[config.mk]
export PLATFORM = asap7
export DESIGN_NAME = mips_seq_ctrl
export DESIGN_NICKNAME = d
export VERILOG_FILES = /design/src/rtl/mips_pkg.sv /design/src/rtl/mips_seq_lat_cnt.sv /design/src/rtl/mips_seq_ctrl.sv
export SDC_FILE = /design/constraint.sdc
export NUM_CORES = 1
export LEC_CHECK = 0
export BUFFER_PORTS_ARGS = -buffer_cell BUFx4_ASAP7_75t_R
export CELL_PAD_IN_SITES_DETAIL_PLACEMENT = 0
export CELL_PAD_IN_SITES_GLOBAL_PLACEMENT = 1
export CORE_MARGIN = 0.5
export CORE_UTILIZATION = 41
export CORNER = WC
export DETAILED_ROUTE_END_ITERATION = 8
export PLACE_DENSITY = 0.82
export SLEW_MARGIN = 20
export SYNTH_ARGS = -nofsm -noshare
export SYNTH_HDL_FRONTEND = slang
export SYNTH_HIERARCHICAL = 1
export SYNTH_MINIMUM_KEEP_SIZE = 0
export SYNTH_SLANG_ARGS = --single-unit
export TNS_END_PERCENT = 30
[constraint.sdc]
# times in ps, capacitances in fF
create_clock -name clk -period 780 [get_ports clk]
set_input_delay 234 -clock clk [delete_from_list [all_inputs] [get_ports clk]]
set_output_delay 234 -clock clk [all_outputs]
set_load 10 [all_outputs]
[src/rtl/mips_pkg.sv]
// Shared decode constants for the MIPS_uP sequencer: opcodes, IR field positions
// and FSM state encoding.
package mips_pkg;

  // Opcodes, IR[31:24]
  localparam logic [7:0] OP_NOP   = 8'h00;
  localparam logic [7:0] OP_LOAD  = 8'h10;
  localparam logic [7:0] OP_MUL   = 8'h02;
  localparam logic [7:0] OP_STORE = 8'h20;

  // IR field LSB positions
  localparam int unsigned IR_OP_LSB = 24;
  localparam int unsigned IR_OP_W   = 8;
  localparam int unsigned IR_RA_LSB = 20;
  localparam int unsigned IR_RB_LSB = 16;
  localparam int unsigned IR_MA_LSB = 5;

  // Width of the multiplier latency counter; holds MUL_LAT-1 for MUL_LAT up to 15
  localparam int unsigned LAT_CNT_W = 4;

  // FSM state encoding
  localparam logic [3:0] ST_IDLE     = 4'd0;
  localparam logic [3:0] ST_LD_RD    = 4'd1;
  localparam logic [3:0] ST_LD_WB    = 4'd2;
  localparam logic [3:0] ST_MUL_RD   = 4'd3;
  localparam logic [3:0] ST_MUL_WAIT = 4'd4;
  localparam logic [3:0] ST_MUL_WB   = 4'd5;
  localparam logic [3:0] ST_ST_RD    = 4'd6;
  localparam logic [3:0] ST_ST_WR    = 4'd7;
  localparam logic [3:0] ST_DONE     = 4'd8;
  localparam logic [3:0] ST_ILL      = 4'd9;

endpackage

[src/rtl/mips_seq_lat_cnt.sv]
// Loadable down-counter with zero flag; times the multiplier result latency.
module mips_seq_lat_cnt #(
  parameter int unsigned Width = 4
) (
  input  logic             clk_i,
  input  logic             rst_ni,
  input  logic             load_i,
  input  logic [Width-1:0] load_val_i,
  input  logic             dec_i,
  output logic             zero_o
);

  logic [Width-1:0] cnt_q, cnt_d;

  // Load has priority; decrement stops at zero
  always_comb begin
    cnt_d = cnt_q;
    if (load_i) begin
      cnt_d = load_val_i;
    end else if (dec_i && (cnt_q != '0)) begin
      cnt_d = cnt_q - 1'b1;
    end
  end

  // Counter register
  always_ff @(posedge clk_i or negedge rst_ni) begin
    if (!rst_ni) begin
      cnt_q <= '0;
    end else begin
      cnt_q <= cnt_d;
    end
  end

  assign zero_o = (cnt_q == '0);

endmodule

[src/rtl/mips_seq_ctrl.sv]
// Multi-cycle instruction sequencer for the MIPS_uP datapath (RF, DM, multiplier).
// Optional macro MIPS_SEQ_CTRL_PERF_EN adds saturating perf_retired/perf_busy counters.
module mips_seq_ctrl
  import mips_pkg::*;
#(
  parameter int unsigned RADDR_W = 4,
  parameter int unsigned MADDR_W = 8,
  parameter int unsigned MUL_LAT = 2
) (
  input  logic               clk,
  input  logic               rst_n,
  input  logic [31:0]        ir,
  input  logic               ir_valid,
  output logic               ir_ready,
  output logic [RADDR_W-1:0] rf_addra,
  output logic [RADDR_W-1:0] rf_addrb,
  output logic               rf_we,
  output logic               rf_wsel,
  output logic [MADDR_W-1:0] mem_addr,
  output logic               mem_re,
  output logic               mem_we,
  output logic               mul_start,
  output logic               done,
  output logic               illegal
`ifdef MIPS_SEQ_CTRL_PERF_EN
  ,
  output logic [15:0]        perf_retired,
  output logic [15:0]        perf_busy
`endif
);

  localparam logic [LAT_CNT_W-1:0] LatLoad = LAT_CNT_W'(MUL_LAT - 1);

  logic [3:0]  state_q, state_d;
  logic [31:0] ir_q, ir_d;
  logic        init_q;
  logic        accept;
  logic        lat_zero;
  logic [IR_OP_W-1:0] op;

  // ir_ready is held low until the first edge after reset release
  assign ir_ready = (state_q == ST_IDLE) && init_q;
  assign accept   = ir_valid && ir_ready;
  assign op       = ir[IR_OP_LSB +: IR_OP_W];

  // Next state and IR capture
  always_comb begin
    state_d = state_q;
    ir_d    = ir_q;
    unique case (state_q)
      ST_IDLE: begin
        if (accept) begin
          ir_d = ir;
          case (op)
            OP_NOP:   state_d = ST_DONE;
            OP_LOAD:  state_d = ST_LD_RD;
            OP_MUL:   state_d = ST_MUL_RD;
            OP_STORE: state_d = ST_ST_RD;
            default:  state_d = ST_ILL;
          endcase
        end
      end
      ST_LD_RD:    state_d = ST_LD_WB;
      ST_LD_WB:    state_d = ST_DONE;
      ST_MUL_RD:   state_d = ST_MUL_WAIT;
      ST_MUL_WAIT: if (lat_zero) state_d = ST_MUL_WB;
      ST_MUL_WB:   state_d = ST_DONE;
      ST_ST_RD:    state_d = ST_ST_WR;
      ST_ST_WR:    state_d = ST_DONE;
      ST_DONE:     state_d = ST_IDLE;
      ST_ILL:      state_d = ST_IDLE;
      default:     state_d = ST_IDLE;
    endcase
  end

  // State, IR latch and post-reset ready gate
  always_ff @(posedge clk or negedge rst_n) begin
    if (!rst_n) begin
      state_q <= ST_IDLE;
      ir_q    <= '0;
      init_q  <= 1'b0;
    end else begin
      state_q <= state_d;
      ir_q    <= ir_d;
      init_q  <= 1'b1;
    end
  end

  mips_seq_lat_cnt #(
    .Width (LAT_CNT_W)
  ) u_lat_cnt (
    .clk_i      (clk),
    .rst_ni     (rst_n),
    .load_i     (state_q == ST_MUL_RD),
    .load_val_i (LatLoad),
    .dec_i      (state_q == ST_MUL_WAIT),
    .zero_o     (lat_zero)
  );

  // Moore strobes decoded from the current state
  always_comb begin
    rf_we     = 1'b0;
    rf_wsel   = 1'b0;
    mem_re    = 1'b0;
    mem_we    = 1'b0;
    mul_start = 1'b0;
    done      = 1'b0;
    illegal   = 1'b0;
    unique case (state_q)
      ST_LD_RD:  mem_re = 1'b1;
      ST_LD_WB:  rf_we = 1'b1;
      ST_MUL_RD: mul_start = 1'b1;
      ST_MUL_WB: begin
        rf_we   = 1'b1;
        rf_wsel = 1'b1;
      end
      ST_ST_WR:  mem_we = 1'b1;
      ST_DONE:   done = 1'b1;
      ST_ILL:    illegal = 1'b1;
      default:   ;
    endcase
  end

  assign rf_addra = ir_q[IR_RA_LSB +: RADDR_W];
  assign rf_addrb = ir_q[IR_RB_LSB +: RADDR_W];
  assign mem_addr = ir_q[IR_MA_LSB +: MADDR_W];

  // Opcode and spare IR bits are decoded from the live input, not from ir_q
  logic unused_ir_q;
  assign unused_ir_q = ^ir_q;

`ifdef MIPS_SEQ_CTRL_PERF_EN
  logic [15:0] retired_q, retired_d, busy_q, busy_d;

  // Saturating retire and busy-cycle counters
  always_comb begin
    retired_d = retired_q;
    busy_d    = busy_q;
    if ((state_q == ST_DONE) && (retired_q != 16'hFFFF)) retired_d = retired_q + 16'd1;
    if ((state_q != ST_IDLE) && (busy_q != 16'hFFFF))    busy_d    = busy_q + 16'd1;
  end

  // Perf counter registers
  always_ff @(posedge clk or negedge rst_n) begin
    if (!rst_n) begin
      retired_q <= '0;
      busy_q    <= '0;
    end else begin
      retired_q <= retired_d;
      busy_q    <= busy_d;
    end
  end

  assign perf_retired = retired_q;
  assign perf_busy    = busy_q;
`endif

endmodule

==> results.md, run 1 <==
- The flow ran to the end, and the final reports show no timing, DRC or antenna violations.
- Across the routed clock network, the largest skew measured is 7.12 ps.
- STA puts the critical path data arrival time at 487 ps.
- The worst slew slack as a fraction of its limit is 58.1%.
- Clock tree synthesis selected as its root buffer the cell BUFx2_ASAP7_75t_R.
- No sink is reached through more buffers than the 2 on the longest clock path.
- The detailed-routing wirelength on M2 is 141 µm.
- The startpoint identified for the worst register-to-register timing path is state_q[0].
- The insertion delay to the later sink of the worst-skew pair is 73 ps.
- Hold is met by 105 ps.
- The count of cell types in the netlist is 29.
- The max-slew violation count is 0.
- The detail-routed via count per cell is 5.36.
- Per report_power, the combinational group accounts for 62.3% of the total.
- The mapped cell area is 20.8 µm².
- Overall power consumption after layout is estimated at 0.213 mW.
- The static leakage power is 281 nW.
- The number of CTS-inserted buffers is 3.
- Setup repair after global routing left no endpoint under its margin.
- 59 I/O pins were placed.
- In this run the number of H-tree levels came out at 1.
- Summing all flip-flop and latch instances after layout gives 9.48 µm².
- The number of antenna diodes in the final layout is 0.
- Subtracting the final worst setup slack from the clock period gives 721 ps.
- The first routing iteration left 11 violations.
- The CTS tree is built.
- The number of buffers inserted to repair setup after CTS is 0.
- The number of global-route vias before repair was 1,431.
- IR analysis of the VDD net gives a maximum drop of 1.43 mV.
- The total of endpoints with negative setup slack in the final report is 0.
- The routed design uses 168 µm of M3 wire.
- The floorplan die height is 8.12 µm.
- The routed wire length per instance is 1.26 µm.
- The count of maximum capacitance violations is 0.
- The initial utilization of the core area, before any placement, comes to 41.9%.
- For this block, the routed nets add up to 351 µm of wire.
- Adding up every negative setup slack in the final design gives 0 ps.
- The cell count after placement is 274.
- Of all nets on the critical path, the largest fanout is 11.
- The remaining number of nets flagged by the antenna check after routing is 0.
- The initialized floorplan defines 26 standard-cell rows.
- The launching instance or port of the critical path is state_q[0].
- Clock tree synthesis found a total of 25 sinks.
- The DRC violations left is 0.
- Of the total power, the share spent switching nets is 48.0%.
- The total global routing overflow is 0.
- The maximum achievable frequency is 1.39 GHz.
- The final core utilization is 56.3%.
- Compared with the post-synthesis result, the final layout area differs by 34.4%.
- The endpoint kind of the worst setup timing path is an output pin.
- Across all layers, the routed design uses 1,491 vias.
- The die extent in x is 8.12 µm.
- The maximum number of pins on one net before global-route repair is 33.
- The footprint of the multi-input gates is 8.81 µm².
- Summing all placed instances gives a cell area of 27.5 µm².
- The global routing usage summed across all routing layers is 6.97%.
- The clock network fraction of design power is 7.5%.
- The number of fillers in the final layout is 288.
- The setup slack of the worst register-to-register path is 314 ps.
- The launching element type of the critical path is a flop.
- The critical path in this run is classified as reg2out.
- The final weighted congestion in routability-driven placement is 0.499.
- The min-delay analysis places its worst path in the category reg2reg.
- The quantity of gates resized following cts is 0.
- The die covers 66.0 µm².
- The first TritonRoute pass finished after 2 iterations.
- The switching power is 0.102 mW.
- The sequential share of the synthesized area is 45.6%.
- The mean instance size in the synthesized netlist is 0.134 µm².
- After clock tree synthesis, the clock-pin slew on the worst setup and hold paths is 63 ps.
- The finished cells cover 28.0 µm².
- The finished layout holds 278 standard cells, fillers aside.
- The yosys synthesis warning count is 33.
- Summed over all nets, wire length on M4 after detailed routing comes to 25 µm.
- The area of the core is 49.7 µm².
- The transition time at the pin with the least slew margin is 134 ps.
- Once routing completed, OpenROAD measured the worst setup slack at 58.7 ps.
- The post-synthesis cell count is 155.
- The fraction of final layout cells sized beyond drive strength 1 is 34.1%.
- Port buffering added 50 buffers.
- The share of power burned in registers is 30.2%.
- Detailed placement finished with a half-perimeter wire length of 268 µm.
- The global-route wire length before repair is 601 µm.
- For this design the ratio of total power to cell area is 7600 mW/mm².
- Timing analysis after detailed placement gives a worst setup slack of 155 ps.
- The final-report hold violation count was 0.
- The hold buffer count at CTS is 0.
- For this run, the post-layout net count is 262.
- In the finished design, the share of the clock period the worst path needs comes to 92.5%.
- Data on the critical path is required at its endpoint by 546 ps.
- The total internal power is 0.110 mW.
- The hold path startpoint is ir_q[23].
- The number of storage elements in the synthesis netlist is 25.
cell usage in the layout (no fill, tap or decap), types with 3 or more instances in the layout:
master	synthesis	final
BUFx4_ASAP7_75t_R	0	50
INVx1_ASAP7_75t_R	29	29
TIEHIx1_ASAP7_75t_R	2	27
DFFASRHQNx1_ASAP7_75t_R	25	25
AO21x1_ASAP7_75t_R	19	19
NOR2x1_ASAP7_75t_R	18	18
AND3x1_ASAP7_75t_R	10	10
OA21x2_ASAP7_75t_R	5	5
AND4x1_ASAP7_75t_R	4	4
NAND2x1_ASAP7_75t_R	4	4
OR3x1_ASAP7_75t_R	4	4
OR5x1_ASAP7_75t_R	3	3
OR2x2_ASAP7_75t_R	3	3
BUFx2_ASAP7_75t_R	5	3
TIELOx1_ASAP7_75t_R	1	3
per-layer routing:
layer	global-route usage, %	part of all wire (%)
M2	16.0	40
M3	13.3	48
M4	2.13	7.1
M5	2.69	4.6
M6	0	0
M7	0	0
registers in the layout, summed over array words and instances, names as in the netlist:
name	cells
init_q	1
ir_q	16
u_lat_cnt/cnt_q	4
state_q	4
cell type report:
type / instances / area share [%]
clock buffers: 4 / 1.51
inverters: 30 / 4.74
tie cells: 30 / 4.69
repair buffers: 50 / 18.2
multi-input cells: 87 / 31.5
flip-flops and latches: 25 / 33.9
well taps: 52 / 5.42
synthesized netlist by cell type:
master	count	area, µm²
AOI22x1_ASAP7_75t_R	1	0.146
AOI211x1_ASAP7_75t_R	1	0.175
AND3x1_ASAP7_75t_R	10	0.875
AND4x1_ASAP7_75t_R	4	0.408
AO21x1_ASAP7_75t_R	19	1.66
AND3x4_ASAP7_75t_R	1	0.204
NOR2x1_ASAP7_75t_R	18	1.57
OA31x2_ASAP7_75t_R	2	0.437
TIEHIx1_ASAP7_75t_R	2	0.0875
AO222x2_ASAP7_75t_R	1	0.175
AND2x2_ASAP7_75t_R	2	0.175
BUFx2_ASAP7_75t_R	5	0.365
INVx2_ASAP7_75t_R	1	0.0583
BUFx4f_ASAP7_75t_R	1	0.117
OR3x1_ASAP7_75t_R	4	0.350
AND3x2_ASAP7_75t_R	1	0.102
OA21x2_ASAP7_75t_R	5	0.510
AND2x4_ASAP7_75t_R	1	0.146
DFFASRHQNx1_ASAP7_75t_R	25	9.48
TIELOx1_ASAP7_75t_R	1	0.0437
XNOR2x2_ASAP7_75t_R	2	0.321
NAND2x1_ASAP7_75t_R	4	0.350
OR5x1_ASAP7_75t_R	3	0.350
OA211x2_ASAP7_75t_R	2	0.233
AOI21x1_ASAP7_75t_R	1	0.117
BUFx6f_ASAP7_75t_R	4	0.583
AND4x2_ASAP7_75t_R	2	0.233
OR2x2_ASAP7_75t_R	3	0.262
INVx1_ASAP7_75t_R	29	1.27
cells by family (layout without fill, tap and decap cells):
logic type,count (synthesis),after routing,synth area share (%)
flip-flops,25,25,45.6
other,3,30,0.631
AND/OR/NAND/NOR,53,53,24.2
XOR/XNOR,2,2,1.54
AO/OA/AOI/OAI,32,32,16.6
buffers and inverters,40,84,11.5
power by group through the flow:
stage               registers (mW)  logic [mW]  clock network, mW
floorplan                   0.0586       0.115                  0
global placement            0.0650       0.132                  0
detailed placement          0.0650       0.133                  0
CTS                         0.0642       0.133             0.0164
global route                0.0657       0.137             0.0172
finish                      0.0641       0.132             0.0160
worst max-delay path, cell delays in order (launching register included):
cell and delay (ps):
DFFASRHQNx1_ASAP7_75t_R 154, INVx1_ASAP7_75t_R 58, AND2x2_ASAP7_75t_R 42, AND3x1_ASAP7_75t_R 78
BUFx4_ASAP7_75t_R 80
worst paths after layout:
check / endpoint / depth (start not counted)
setup / recovery: mul_start / 4
hold / removal: ir_q[23] / 2
setup reg to reg: u_lat_cnt/cnt_q[0] / 6
hold reg to reg: ir_q[23] / 2
max in group asynchronous: state_q[0] / 1
min in group asynchronous: u_lat_cnt/cnt_q[3] / 1
(Power assumes the default switching activity.)
==> inputs of run 2 (changes only) <==
--- a/config.mk
+++ b/config.mk
@@ -5,7 +5,7 @@
 export SDC_FILE = /design/constraint.sdc
 export NUM_CORES = 1
 export LEC_CHECK = 0
-export BUFFER_PORTS_ARGS = -buffer_cell BUFx4_ASAP7_75t_R
+export BUFFER_PORTS_ARGS = -buffer_cell BUFx2_ASAP7_75t_R
 export CELL_PAD_IN_SITES_DETAIL_PLACEMENT = 0
 export CELL_PAD_IN_SITES_GLOBAL_PLACEMENT = 1
 export CORE_MARGIN = 0.5
==> run 2 against run 1 <==
Against the previous run: wire length did not move; final cell count rose by 0.36%; clock skew rose by 0.43 ps; die area did not move; flip-flop and latch count did not move; clock power fell by 18%; critical path depth fell by 1; hold slack got worse by 1.7 ps; non-clock buffer count rose by 1; sequential power fell by 2%.
==> results.md, run 2 (synthesis results as in run 1) <==
- The detailed-placement wirelength estimate was 268 µm (-0.15%).
- The number of core rows is 26 (unchanged).
- The maximum number of pins on one net before global-route repair came to 33 (unchanged).
- The top cell types in the final layout, fill and taps aside, are 54 x BUFx2_ASAP7_75t_R, 29 x INVx1_ASAP7_75t_R, 27 x TIEHIx1_ASAP7_75t_R.
- The total global routing overflow came to 0 (unchanged).
- The number of iterations in the first detailed-routing pass is 2 (unchanged).
- The remaining number of nets flagged by the antenna check after routing was 0 (unchanged).
- The final weighted congestion in routability-driven placement is 0.499 (about the same).
- The worst slew slack as a fraction of its limit is 47.1% (-11 points).
- The register with the highest flop count is ir_q.
- The global routing usage summed across all routing layers is 7.10% (+0.12 points).
- The total design power is 0.201 mW (-5.4%).
- The maximum achievable frequency is 1.47 GHz (+6.4%).
- The detailed-route wire length is 351 µm (unchanged).
- The minimum clock period came to 678 ps (-43.1 ps).
- The depth of the worst hold-timing path is 2 (unchanged).
- The M2 track demand over resource in global routing was 15.4% (-0.58 points).
- The worst register-to-register path ends at u_lat_cnt/cnt_q[2].
- The hold buffer count at CTS is 0 (unchanged).
- The overall die area is 66.0 µm² (unchanged).
- The number of sinks on the clock net was 25 (unchanged).
- The M4 usage in global routing is 2.38% (+0.25 points).
- Compared with the post-synthesis result, the final layout area differs by 27.2%.
- The final cycle utilization of the critical path was 86.9% (-5.5 points).
- The area of the core is 49.7 µm² (unchanged).
- The setup slack of the worst register-to-register path is 317 ps (+3 ps).
- The maximum clock insertion buffer count is 2 (unchanged).
- The setup TNS came to 0 ps (unchanged).
- The data arrival time of the worst path is 444 ps (-43 ps).
- The number of buffers inserted to repair setup after CTS is 0 (unchanged).
- The root buffer cell is BUFx2_ASAP7_75t_R.
- The count of maximum capacitance violations is 0 (unchanged).
- The cell count after placement is 275 (+0.36%).
- The die extent in x is 8.12 µm (unchanged).
- The number of antenna cells inserted is 0 (unchanged).
- The routed wire length per instance is 1.26 µm (-0.36%).
- The starting density of the core is 41.9% (unchanged).
- The number of global-route vias before repair came to 1,483 (+3.6%).
- The H-tree depth reported by CTS is 1 (unchanged).
- The hold path startpoint is ir_q[23].
- The floorplan die height is 8.12 µm (unchanged).
- The detail-routed via count per cell is 5.45 (+1.6%).
- The number of CTS-inserted buffers is 3 (unchanged).
- The max-slew violation count came to 0 (unchanged).
- The worst voltage drop across the vdd grid is 1.32 mV (-7.6%).
- The type of the most critical hold path is reg2reg.
- The count of nets after finishing is 263 (+0.38%).
- TritonCTS built the clock tree.
- The endpoint kind of the worst setup timing path is an output pin.
- The quantity of gates resized following cts is 0 (unchanged).
- The worst register-to-register path begins at state_q[2].
- The most frequent standard cell in the layout excluding fill and tap cells is BUFx2_ASAP7_75t_R.
- The transition time at the pin with the least slew margin is 169 ps (+35.5 ps).
- The DRC violations left was 0 (unchanged).
- The number of cells on the worst reg-to-reg path was 5 (-1).
- The clock transition at the registers of the reported paths is 69 ps (+6 ps).
- The total vias in the final route is 1,520 (+1.9%).
- The final-report hold violation count came to 0 (unchanged).
- The largest fanout of any net on the critical path is 10 (-1).
- The worst clock skew was 7.55 ps (+0.432 ps).
- The power density relative to cell area is 7600 mW/mm² (about the same).
- The M3 layer usage reported by global route came to 13.6% (+0.29 points).
- The count of buffers from port buffering came to 50 (unchanged).
- The flip-flop count of the largest register after layout is 16 (unchanged).
- The run finished with clean final reports.
- The largest registers in the layout are ir_q: 16 flops, state_q: 4 flops, u_lat_cnt/cnt_q: 4 flops.
- The final instance count without filler cells came to 279 (+0.36%).
- The required time of the worst setup path came to 546 ps (about the same).
- The launching element type of the critical path is a flop.
- The worst setup path is of the reg2out kind.
- The fraction of final layout cells sized beyond drive strength 1 came to 34.4% (+0.29 points).
- The static leakage power was 234 nW (-17%).
- The total of endpoints with negative setup slack in the final report came to 0 (unchanged).
- The global-route wire length before repair was 602 µm (+0.17%).
- Setup repair after global routing left no endpoint under its margin.
- The insertion delay to the later sink of the worst-skew pair was 75 ps (+2 ps).
- For hold timing, the worst endpoint is ir_q[23].
- The number of top-level pins is 59 (unchanged).
- The peak-usage layer in the global routing report is M2.
- The detailed router's first-iteration violation count came to 12 (+1).
-- run 2: cell types whose count changed in the layout (fill, tap and decap cells not counted) --
cell / change
BUFx2_ASAP7_75t_R: +51
BUFx4_ASAP7_75t_R: -50
INVx4_ASAP7_75t_R: +1
BUFx10_ASAP7_75t_R: -1
-- run 2: worst max path at each step --
stage / depth (start not counted) / slack [ps] / endpoint / startpoint
after floorplan: 4 / 239 / mul_start / state_q[0]
after global placement: 3 / 199 / mul_start / state_q[1]
after detailed placement: 3 / 201 / mul_start / state_q[1]
after CTS: 3 / 101 / mul_start / state_q[1]
after global routing: 3 / 80 / mul_start / state_q[1]
final: 3 / 102 / mul_start / state_q[1]
-- run 2: metrics by stage --
stage                     area (µm²)  hold WS [ps]  worst slack (ps)  util, %
after detailed placement        26.2           107               201     52.7
final                           26.5           104               102     53.3
after global routing            26.5           107              80.0     53.3
after CTS                       26.5           104               101     53.3
after global placement          26.2           106               199     52.7
after floorplan                 22.0           108               239        -
-- run 2: where the power goes --
group / internal [mW] / switching [mW]
combinational: 0.0458 / 0.0793
sequential: 0.0485 / 0.0142
clock: 0.00371 / 0.00942
total: 0.0980 / 0.103
-- run 2: final cells by class --
| cell class | count | area, µm² |
|---|---|---|
| fill | 277 | 23.2 |
| sequential | 25 | 9.48 |
| multi-input combinational | 87 | 8.81 |
| timing repair buffer | 51 | 3.72 |
| tap | 52 | 1.52 |
| inverter | 30 | 1.33 |
| tie | 30 | 1.31 |
| clock buffer | 3 | 0.219 |
| clock inverter | 1 | 0.0875 |
-- run 2: per-layer routing --
| metal | vias up | wire length (µm) |
|---|---|---|
| M7 | - | 0 |
| M6 | 0 | 0 |
| M5 | 0 | 24 |
| M4 | 28 | 34 |
| M3 | 92 | 162 |
| M2 | 787 | 131 |
| M1 | 613 | - |
-- run 2: worst max-delay path, cell delays in order (launching register included) --
cell and delay [ps]:
DFFASRHQNx1_ASAP7_75t_R 155, INVx1_ASAP7_75t_R 44, AND3x1_ASAP7_75t_R 85, BUFx2_ASAP7_75t_R 81
==> inputs of run 3 (changes only) <==
--- a/config.mk
+++ b/config.mk
@@ -8,11 +8,10 @@
 export BUFFER_PORTS_ARGS = -buffer_cell BUFx2_ASAP7_75t_R
 export CELL_PAD_IN_SITES_DETAIL_PLACEMENT = 0
 export CELL_PAD_IN_SITES_GLOBAL_PLACEMENT = 1
-export CORE_MARGIN = 0.5
-export CORE_UTILIZATION = 41
+export CORE_UTILIZATION = 35
 export CORNER = WC
 export DETAILED_ROUTE_END_ITERATION = 8
-export PLACE_DENSITY = 0.82
+export PLACE_DENSITY = 0.75
 export SLEW_MARGIN = 20
 export SYNTH_ARGS = -nofsm -noshare
 export SYNTH_HDL_FRONTEND = slang
==> constraint.sdc (replaced) <==
# times in ps, capacitances in fF
create_clock -name clk -period 594 [get_ports clk]
set_input_delay 178.2 -clock clk [delete_from_list [all_inputs] [get_ports clk]]
set_output_delay 178.2 -clock clk [all_outputs]
set_load 0.5 [all_outputs]
==> run 3 against run 2 <==
Against the previous run: clock skew is 0.45 ps lower; global-route usage is 2.2 points lower; sequential power grew 29%; flip-flop and latch count did not move; final cell count is 2.5% higher; register-to-register slack worse by 190 ps; first-iteration DRC count rose to 5.4 times the previous value; critical endpoint is now ir_ready.
==> results.md, run 3 (synthesis results as in run 1) <==
- Based on the critical path, the design can be clocked at up to 1.77 GHz.
- The fraction of final layout cells sized beyond drive strength 1 is 35.2% (+0.86 points).
- The cell count after placement is 282 (+2.5%).
- The overall die area is 94.3 µm² (+43%).
- The die extent in x is 9.71 µm (+20%).
- Relative to the synthesized area, the layout overhead comes to 28.7%.
- Setup repair after global routing left no endpoint under its margin.
- The number of fillers in the final layout is 320 (+16%).
- The final-report hold violation count is 0 (unchanged).
- The library cell used most frequently in the layout, excluding fill and tap cells, is BUFx2_ASAP7_75t_R.
- The flip-flop count of the largest register after layout is 16 (unchanged).
- The total design power came to 0.201 mW (-0.21%).
- The maximum clock insertion buffer count was 2 (unchanged).
- The starting density of the core was 35.9% (-6.0 points).
- The smallest clock period supported by the final layout is computed as 564 ps.
- The detail-routed via count per cell is 5.30 (-2.7%).
- The required time of the worst setup path is 416 ps (-130 ps).
- The worst slew slack as a fraction of its limit is 47.9% (+0.83 points).
- Leaving out fill and tap cells, the most frequent cells in the layout are 58 x BUFx2_ASAP7_75t_R, 29 x INVx1_ASAP7_75t_R, 27 x TIEHIx1_ASAP7_75t_R.
- The largest fanout of any net on the critical path is 9 (-1).
- The detailed router's first-iteration violation count came to 65 (+53).
- The final weighted congestion in routability-driven placement is 0.492 (-1.5%).
- The power density relative to cell area is 7500 mW/mm² (-1.4%).
- The detailed-placement wirelength estimate is 298 µm (+11%).
- The total of endpoints with negative setup slack in the final report was 0 (unchanged).
- The type of the most critical hold path is reg2reg.
- The data arrival time of the worst path is 386 ps (-58 ps).
- TritonCTS built the clock tree.
- The detailed-route wire length came to 370 µm (+5.4%).
- The largest registers in the layout are ir_q: 16 flops, state_q: 4 flops, u_lat_cnt/cnt_q: 4 flops.
- The H-tree depth reported by CTS was 1 (unchanged).
- The total vias in the final route was 1,516 (-0.26%).
- The total global routing overflow is 0 (unchanged).
- In the finished design, the share of the clock period the worst path needs comes to 95.0%.
- The hold buffer count at CTS is 0 (unchanged).
- The clock transition at the registers of the reported paths is 60 ps (-9 ps).
- The number of CTS-inserted buffers is 3 (unchanged).
- The number of buffers inserted to repair setup after CTS is 0 (unchanged).
- The setup path with the least slack is of type reg2out.
- The final instance count without filler cells was 286 (+2.5%).
- The worst setup path is launched from a flop.
- The max-slew violation count is 0 (unchanged).
- The transition time at the pin with the least slew margin is 167 ps (-2.65 ps).
- The number of top-level pins was 59 (unchanged).
- The count of buffers from port buffering was 50 (unchanged).
- The number of sinks on the clock net is 25 (unchanged).
- The global routing usage summed across all routing layers is 4.94% (-2.2 points).
- The static leakage power was 238 nW (+1.5%).
- The setup TNS is 0 ps (unchanged).
- The area of all sequential standard cells came to 9.48 µm² (unchanged).
- The count of nets after finishing is 266 (+1.1%).
- The number of global-route vias before repair is 1,380 (-6.9%).
- The worst hold slack is 104 ps (+0.0760 ps).
- The routed length on M4 came to 30 µm (-12%).
- The DRC violations left is 0 (unchanged).
- The endpoint kind of the worst setup timing path is an output pin.
- The number of iterations in the first detailed-routing pass was 4 (+2).
- The number of core rows was 28 (+7.7%).
- The routed wire length per instance is 1.29 µm (+2.8%).
- The number of antenna cells inserted came to 0 (unchanged).
- The remaining number of nets flagged by the antenna check after routing came to 0 (unchanged).
- The flow ran to the end, and the final reports show no timing, DRC or antenna violations.
- The area of the core is 58.0 µm² (+17%).
- The detailed-routing wirelength on M2 was 169 µm (+29%).
- The footprint of the multi-input gates is 8.81 µm² (unchanged).
- The worst voltage drop across the vdd grid came to 1.31 mV (-1.1%).
- The maximum number of pins on one net before global-route repair came to 26 (-21%).
- The count of maximum capacitance violations was 0 (unchanged).
- The quantity of gates resized following cts is 0 (unchanged).
- The global-route wire length before repair is 621 µm (+3.2%).
- The worst clock skew is 7.10 ps (-0.453 ps).
- The insertion delay to the later sink of the worst-skew pair was 72 ps (-3 ps).
- The root buffer cell is BUFx2_ASAP7_75t_R.
- The M3 routed wirelength is 153 µm (-5.6%).
- The floorplan die height was 9.71 µm (+20%).
- More flip-flops sit in one register than any other, and that register is ir_q.
==> run 3: worst paths after layout <==
| path | startpoint | to | slack, ps | depth (start not counted) |
|---|---|---|---|---|
| worst max-delay path | state_q[2] | ir_ready | 30 | 4 |
| worst min-delay path | ir_q[23] | ir_q[23] | 104 | 2 |
| worst max register to register | state_q[2] | ir_q[5] | 125 | 5 |
| worst min register to register | ir_q[23] | ir_q[23] | 104 | 2 |
| max in group asynchronous | rst_n | ir_q[12] | 428 | 1 |
| min in group asynchronous | rst_n | ir_q[10] | 121 | 1 |
==> run 3: critical path, stage by stage, from the launching register on <==
cell                     delay (ps)
DFFASRHQNx1_ASAP7_75t_R         146
AND2x4_ASAP7_75t_R               52
AND3x2_ASAP7_75t_R               54
AND2x2_ASAP7_75t_R               35
BUFx2_ASAP7_75t_R                26
==> run 3: layer usage <==
metal | part of all wire [%] | vias up | track usage, %
M5 | 4.6 | 0 | 2.51
M6 | 0 | 0 | 0
M7 | 0 | - | 0
M4 | 8.1 | 17 | 1.35
M2 | 46 | 793 | 11.9
M3 | 41 | 87 | 8.61
M1 | - | 619 | -
==> run 3: power breakdown <==
group	total, mW	switching, mW	internal (mW)
Clock	0.0161	0.0108	0.00536
Combinational	0.104	0.0434	0.0604
Sequential	0.0806	0.0169	0.0636
Total	0.201	0.0711	0.129
==> run 3: per-stage QoR <==
stage               util (%)  setup WS (ps)  cell area [µm²]
floorplan                  -            134             22.0
global placement        45.7            111             26.5
detailed placement      45.7            107             26.5
CTS                     46.2           24.6             26.8
global route            46.2           12.0             26.8
finish                  46.2           29.9             26.8
==> run 3: final cells by class <==
type / count / share of cell area, %
Inverter: 30 / 4.95
Timing Repair Buffer: 54 / 14.7
Tie cell: 30 / 4.90
Tap cell: 56 / 6.10
Sequential cell: 25 / 35.4
Clock buffer: 4 / 1.09
Multi-Input combinational cell: 87 / 32.9
